$ cat config.mk
export PLATFORM = asap7
export DESIGN_NAME = gpio_in_filter
export DESIGN_NICKNAME = d
export VERILOG_FILES = /design/src/rtl/gpio_in_filter.sv
export SDC_FILE = /design/constraint.sdc
export NUM_CORES = 1
export LEC_CHECK = 0
export CAP_MARGIN = 15
export CORE_ASPECT_RATIO = 0.8
export CORE_MARGIN = 1
export CORE_UTILIZATION = 45
export CORNER = TC
export CTS_BUF_LIST = BUFx16f_ASAP7_75t_R
export DETAILED_ROUTE_END_ITERATION = 8
export DONT_BUFFER_PORTS = 1
export PLACE_DENSITY = 0.65
export SLEW_MARGIN = 20
export SYNTH_ARGS = -nofsm -noshare
export SYNTH_HDL_FRONTEND = slang
export SYNTH_SLANG_ARGS = --single-unit
$ cat constraint.sdc
# times in ps, capacitances in fF
create_clock -name clk_i -period 1060 [get_ports clk_i]
set_clock_uncertainty 15 [all_clocks]
set_input_delay 212 -clock clk_i [delete_from_list [all_inputs] [get_ports clk_i]]
set_output_delay 212 -clock clk_i [all_outputs]
set_load 3 [all_outputs]
$ cat src/rtl/gpio_in_filter.sv
// GPIO input conditioning: per-pin synchroniser, programmable debounce filter,
// edge detection and sticky edge status with a combined interrupt.
module gpio_in_filter #(
  parameter int WIDTH       = 8,
  parameter int SYNC_STAGES = 2,
  parameter int DBC_WIDTH   = 16
) (
  input  logic                 clk_i,
  input  logic                 rst_i,
  input  logic [WIDTH-1:0]     pad_c_i,
  input  logic [WIDTH-1:0]     dbc_en_i,
  input  logic [DBC_WIDTH-1:0] dbc_lmt_i,
  input  logic [WIDTH-1:0]     rise_en_i,
  input  logic [WIDTH-1:0]     fall_en_i,
  input  logic [WIDTH-1:0]     stat_clr_i,
  output logic [WIDTH-1:0]     filt_o,
  output logic [WIDTH-1:0]     stat_o,
  output logic                 irq_o
);

  logic [WIDTH-1:0] r_sync [SYNC_STAGES];
  logic [WIDTH-1:0] w_sync;
  logic [WIDTH-1:0] w_filt;
  logic [WIDTH-1:0] r_filt_d;
  logic [WIDTH-1:0] r_stat;
  logic [WIDTH-1:0] w_rise;
  logic [WIDTH-1:0] w_fall;

  // Plain flop chain only: no logic between stages so metastability can settle.
  always_ff @(posedge clk_i or posedge rst_i) begin
    if (rst_i) begin
      for (int s = 0; s < SYNC_STAGES; s++) begin
        r_sync[s] <= '0;
      end
    end else begin
      r_sync[0] <= pad_c_i;
      for (int s = 1; s < SYNC_STAGES; s++) begin
        r_sync[s] <= r_sync[s-1];
      end
    end
  end

  assign w_sync = r_sync[SYNC_STAGES-1];

  for (genvar g = 0; g < WIDTH; g++) begin : g_pin
    logic [DBC_WIDTH-1:0] r_cnt;
    logic                 r_filt;

    // Counter holds how many cycles the input has already disagreed with the
    // filtered level; reaching the limit lets the new level through.
    always_ff @(posedge clk_i or posedge rst_i) begin
      if (rst_i) begin
        r_cnt  <= '0;
        r_filt <= 1'b0;
      end else if (!dbc_en_i[g]) begin
        r_cnt  <= '0;
        r_filt <= w_sync[g];
      end else if (w_sync[g] == r_filt) begin
        r_cnt  <= '0;
      end else if (r_cnt >= dbc_lmt_i) begin
        r_cnt  <= '0;
        r_filt <= w_sync[g];
      end else begin
        r_cnt  <= r_cnt + DBC_WIDTH'(1);
      end
    end

    assign w_filt[g] = r_filt;
  end

  assign w_rise = w_filt & ~r_filt_d;
  assign w_fall = ~w_filt & r_filt_d;

  // A new enabled edge outranks a clear arriving in the same cycle.
  always_ff @(posedge clk_i or posedge rst_i) begin
    if (rst_i) begin
      r_filt_d <= '0;
      r_stat   <= '0;
    end else begin
      r_filt_d <= w_filt;
      r_stat   <= (r_stat & ~stat_clr_i) | (w_rise & rise_en_i) | (w_fall & fall_en_i);
    end
  end

  assign filt_o = w_filt;
  assign stat_o = r_stat;
  assign irq_o  = |r_stat;

endmodule

Word level (Yosys, flattened, before mapping) --
Cells that the tools add are included.
Word-level totals: register bits 168, input port bits 58
Cells by class: add/subtract/negate cells 8, $lt $le $gt $ge 8, equality and inequality tests 24, multiplexer cells 48, bitwise operators 10, reductions and logical operators 9
Operator list (count):
- $mux 16 | 24
- $add 16x1->16 const B | 8
- $ge 16x16->1 | 8
- $and 8x8->8 | 5
- $mux 1 | 24
- $not 8->8 | 3
- $ne 2x1->1 const B | 8
- $ne 2x2->1 const B | 8
- $or 8x8->8 | 2
- $reduce_and 2->1 | 8
- $eq 1x1->1 | 8
- $reduce_or 8->1 | 1

Longest topological paths before layout --
word-level depth 5, mapped depth 10

Worst setup path before layout --
No wires, ideal clock.
path type input port to flip-flop, start point in dbc_lmt_i[12], end point reg g_pin[3].r_cnt[12], setup time 8.0 ps, arrival 481.7 ps, required time 1037.0 ps, path slack 555.3 ps, stages 9, path buffers 3, cell sequence BUFx3 BUFx4f XNOR2x2 OR4x1 OR4x1 OA31x2 AND3x1 BUFx3 AND2x2
On the way: longest elaborated chain between the ends 4
RTL lines:
- start, declared | line 12 | input logic [DBC_WIDTH-1:0] dbc_lmt_i,
- $ge 16x16->1 | line 60 | end else if (r_cnt >= dbc_lmt_i) begin
- $mux 16 | line 60
- $mux 16 | line 58 | end else if (w_sync[g] == r_filt) begin
- $mux 16 | line 55 | end else if (!dbc_en_i[g]) begin
- end signal, assigned | line 64 | r_cnt <= r_cnt + DBC_WIDTH'(1);
- end, declared | line 46 | logic [DBC_WIDTH-1:0] r_cnt;
Every way passes these cells. A chain may end at the register's enable or synchronous reset.

Worst setup path in the final report --
start point reg r_stat[4] (netlist: stat_o[4]), end point out irq_o
On the way: longest elaborated chain between the ends 1
RTL lines:
- start, declared | line 25 | logic [WIDTH-1:0] r_stat;
- start signal, assigned | line 81 | r_stat <= (r_stat & ~stat_clr_i) | (w_rise & rise_en_i) | (w_fall & fall_en_i);
- $reduce_or 8->1 | line 87 | assign irq_o = |r_stat;
- end, declared | line 18 | output logic irq_o
Every way passes these cells.

==> metrics <==
Yosys top cell by area DFFASRHQNx1; Ports 75; H-tree levels 4; chip height 18.2 um; Non-Filler Cell Area, Final 161 um^2; initial DRC count 230; largest net degree at the start of global routing approximately 120; Post-CTS Setup Inserts 0; fillcell total 1616; Site Rows 59; Post-Syn Area 148 um^2; max frequency 2160 MHz; post-cts sizing count 0; top-area cell type share of the netlist area 43.0%; RSZ-0062 raised after global routing no; synth unique cells 40; Root Buffer BUFx16f; initial core utilization 45.9%; CP endpoint kind output port; Sink Count 168; vias per cell 7.80; number of max-cap violations 0; number of I/O port buffers 0; Reg-to-Reg Start g_pin[3].r_cnt[2]; Congestion Overflow GR 0; number of CTS-inserted buffers 17; Multi-input gate area 78.0 um^2; Setup CP Type reg2out; first drt pass iteration count 4; setup slack, reg-to-reg 654 ps; minimum clock period between 400 and 500 ps; largest cells by area after synthesis DFFASRHQNx1 43%, AND3x1 7.0%, XNOR2x2 5.4%; HP Class reg2reg; routed wire length per instance between 2 and 2.5 um; DRC 0; Mapped Avg Cell Area 0.151 um^2; die width 22.3 um; vias 9753; Critical Path AT 236 ps; Final Cycle Share 43.7%; NumNets Final 1177; Register Area 63.7 um^2; GPL Wtd Cong 0.546; Slew Limit Fails 0; first-pass GRT wire length 4.50 mm; Yosys warning count 1; PD cells 2310 nW/um^2; RR Endpoint g_pin[3].r_cnt[14]; Hold Buf Count CTS 0; post-synthesis cell count 984; CTS Buffer Depth 2; dpl hpwl 1.95 mm; CP Launch Type flop; Die ar. between 400 and 500 um^2; final setup fails 0; Register-to-Register Path Depth 6; area grow syn2layout 8.88%; VDD IR max 0.00167 V; final hold vios 0; post-place instance area 155 um^2; fin util 50.0%; run status finished clean; WHS Endpoint w_sync[4]; vias in the first global route 8693; worst rel slew slack 24.1%; #FFs+latches synth approximately 170; Worst-path clk slew 13 ps; setup total negative slack 0 ps; hold path start r_sync[12]; required time of the critical path 833 ps; Crit Path Max Fanout 3; Slew @ Worst Pin 243 ps; leakage power 0.112 uW; Seq/Total Area, Yosys 43.0%; Antenna Nets Post-Route 0; final wirelength 2.86 mm; Hold Crit Depth 1; CTS tree done; gr usage total under 10%; later-pin clock latency in the skew report 64 ps; Antenna Diode Count 0; ratio of cells with drive above 1 in the final layout between 20% and 30%; core area around 320 um^2
-- area by class of cell --
| cell class | count | area share (%) |
|---|---|---|
| repair buffers | 1 | 0.0903 |
| well taps | 118 | 2.13 |
| multi-input cells | 714 | 48.4 |
| inverters | 49 | 1.36 |
| clock buffers | 17 | 3.38 |
| flip-flops and latches | 168 | 39.5 |
| clock inverters | 15 | 0.678 |
| tie cells | 168 | 4.55 |
-- cell usage after synthesis (all sizes together) --
master	n
AND2	64
AND3	120
AND4	5
AND5	4
AO21	14
AO211	3
AO22	10
AO221	1
AO222	5
AO32	2
AOI21	6
AOI211	5
AOI22	6
BUF	52
DFFASRHQN	168
INV	49
MAJ	23
NAND2	72
NAND3	2
NOR2	19
NOR3	1
OA21	9
OA211	18
OA22	26
OA222	2
OA31	1
OAI21	33
OAI22	6
OR2	59
OR3	56
OR4	27
OR5	19
TIEHI	1
XNOR2	51
XOR2	45
-- per-stage QoR --
| step | hold slack (ps) | cells | worst slack (ps) | power [uW] |
|---|---|---|---|---|
| after detailed placement | 32.0 | 1218 | 562 | 177 |
| after global placement | 31.7 | 1218 | 564 | 176 |
| after floorplan | 31.6 | 1151 | 375 | 180 |
| after CTS | 31.4 | 1250 | 586 | 374 |
| after global routing | 31.5 | 1250 | 582 | 383 |
| final | 31.2 | 1250 | 597 | 372 |
-- flip-flops by register name, indices dropped and copies added (netlist names) --
name,count
g_pin.r_cnt,128
g_pin.r_filt,8
r_filt_d,8
r_sync,8
stat_o,8
w_sync,8
-- cell families after synthesis --
group           Yosys count  synth area share, %
xor+xnor                 96                 10.4
simple gates            448                 27.4
other cells               1               0.0295
compound gates          147                 12.8
fa+ha+maj                23                 2.04
buf+inv                 101                 4.36
flops                   168                 43.0
-- critical path: stages, from the launching register on --
cell and delay, ps:
DFFASRHQNx1 71, AND4x1 42, AND5x1 43, INVx1 18
-- how the worst max path moves through the flow --
stage,from,to,slack (ps),depth (start not counted)
3_5_place_dp,dbc_lmt_i[15],g_pin[1].r_cnt[7],562,6
2_1_floorplan,rst_i,g_pin[0].r_cnt[0],375,1
5_1_grt,stat_o[4],irq_o,582,3
4_1_cts,stat_o[4],irq_o,586,3
6_report,stat_o[4],irq_o,597,3
3_3_place_gp,dbc_lmt_i[14],g_pin[1].r_cnt[7],564,6
-- report_power, final --
group / leakage, uW / internal, uW / switching [uW]
Combinational: 0.0769 / 19.2 / 24.5
Sequential: 0.0253 / 123 / 7.66
Clock: 0.00985 / 114 / 83.1
Total: 0.112 / 257 / 115
-- placed cells by master, fill, tap and decap left out, types with 9 or more instances in the layout --
cell type      n
OR5x1         19
NOR2x1        19
OR4x1         27
AND3x1       119
OAI21x1       33
XNOR2x2       50
OA211x2       18
OA22x2        26
AO22x1        10
OR3x1         56
INVx1         50
BUFx16f       17
AND2x2        64
DFFASRHQNx1  168
OR2x2         59
TIEHIx1      168
AO21x1        14
OA21x2         9
XOR2x2        45
NAND2x1       72
MAJx2         23
-- per-layer routing --
metal	vias up	track usage [%]	routed length (um)
M1	3546	-	-
M2	5606	21.5	1160
M3	533	16.3	1310
M4	68	2.74	285
M5	0	2.48	96
M6	0	0	0
M7	-	0	0
(Power assumes the default switching activity.)
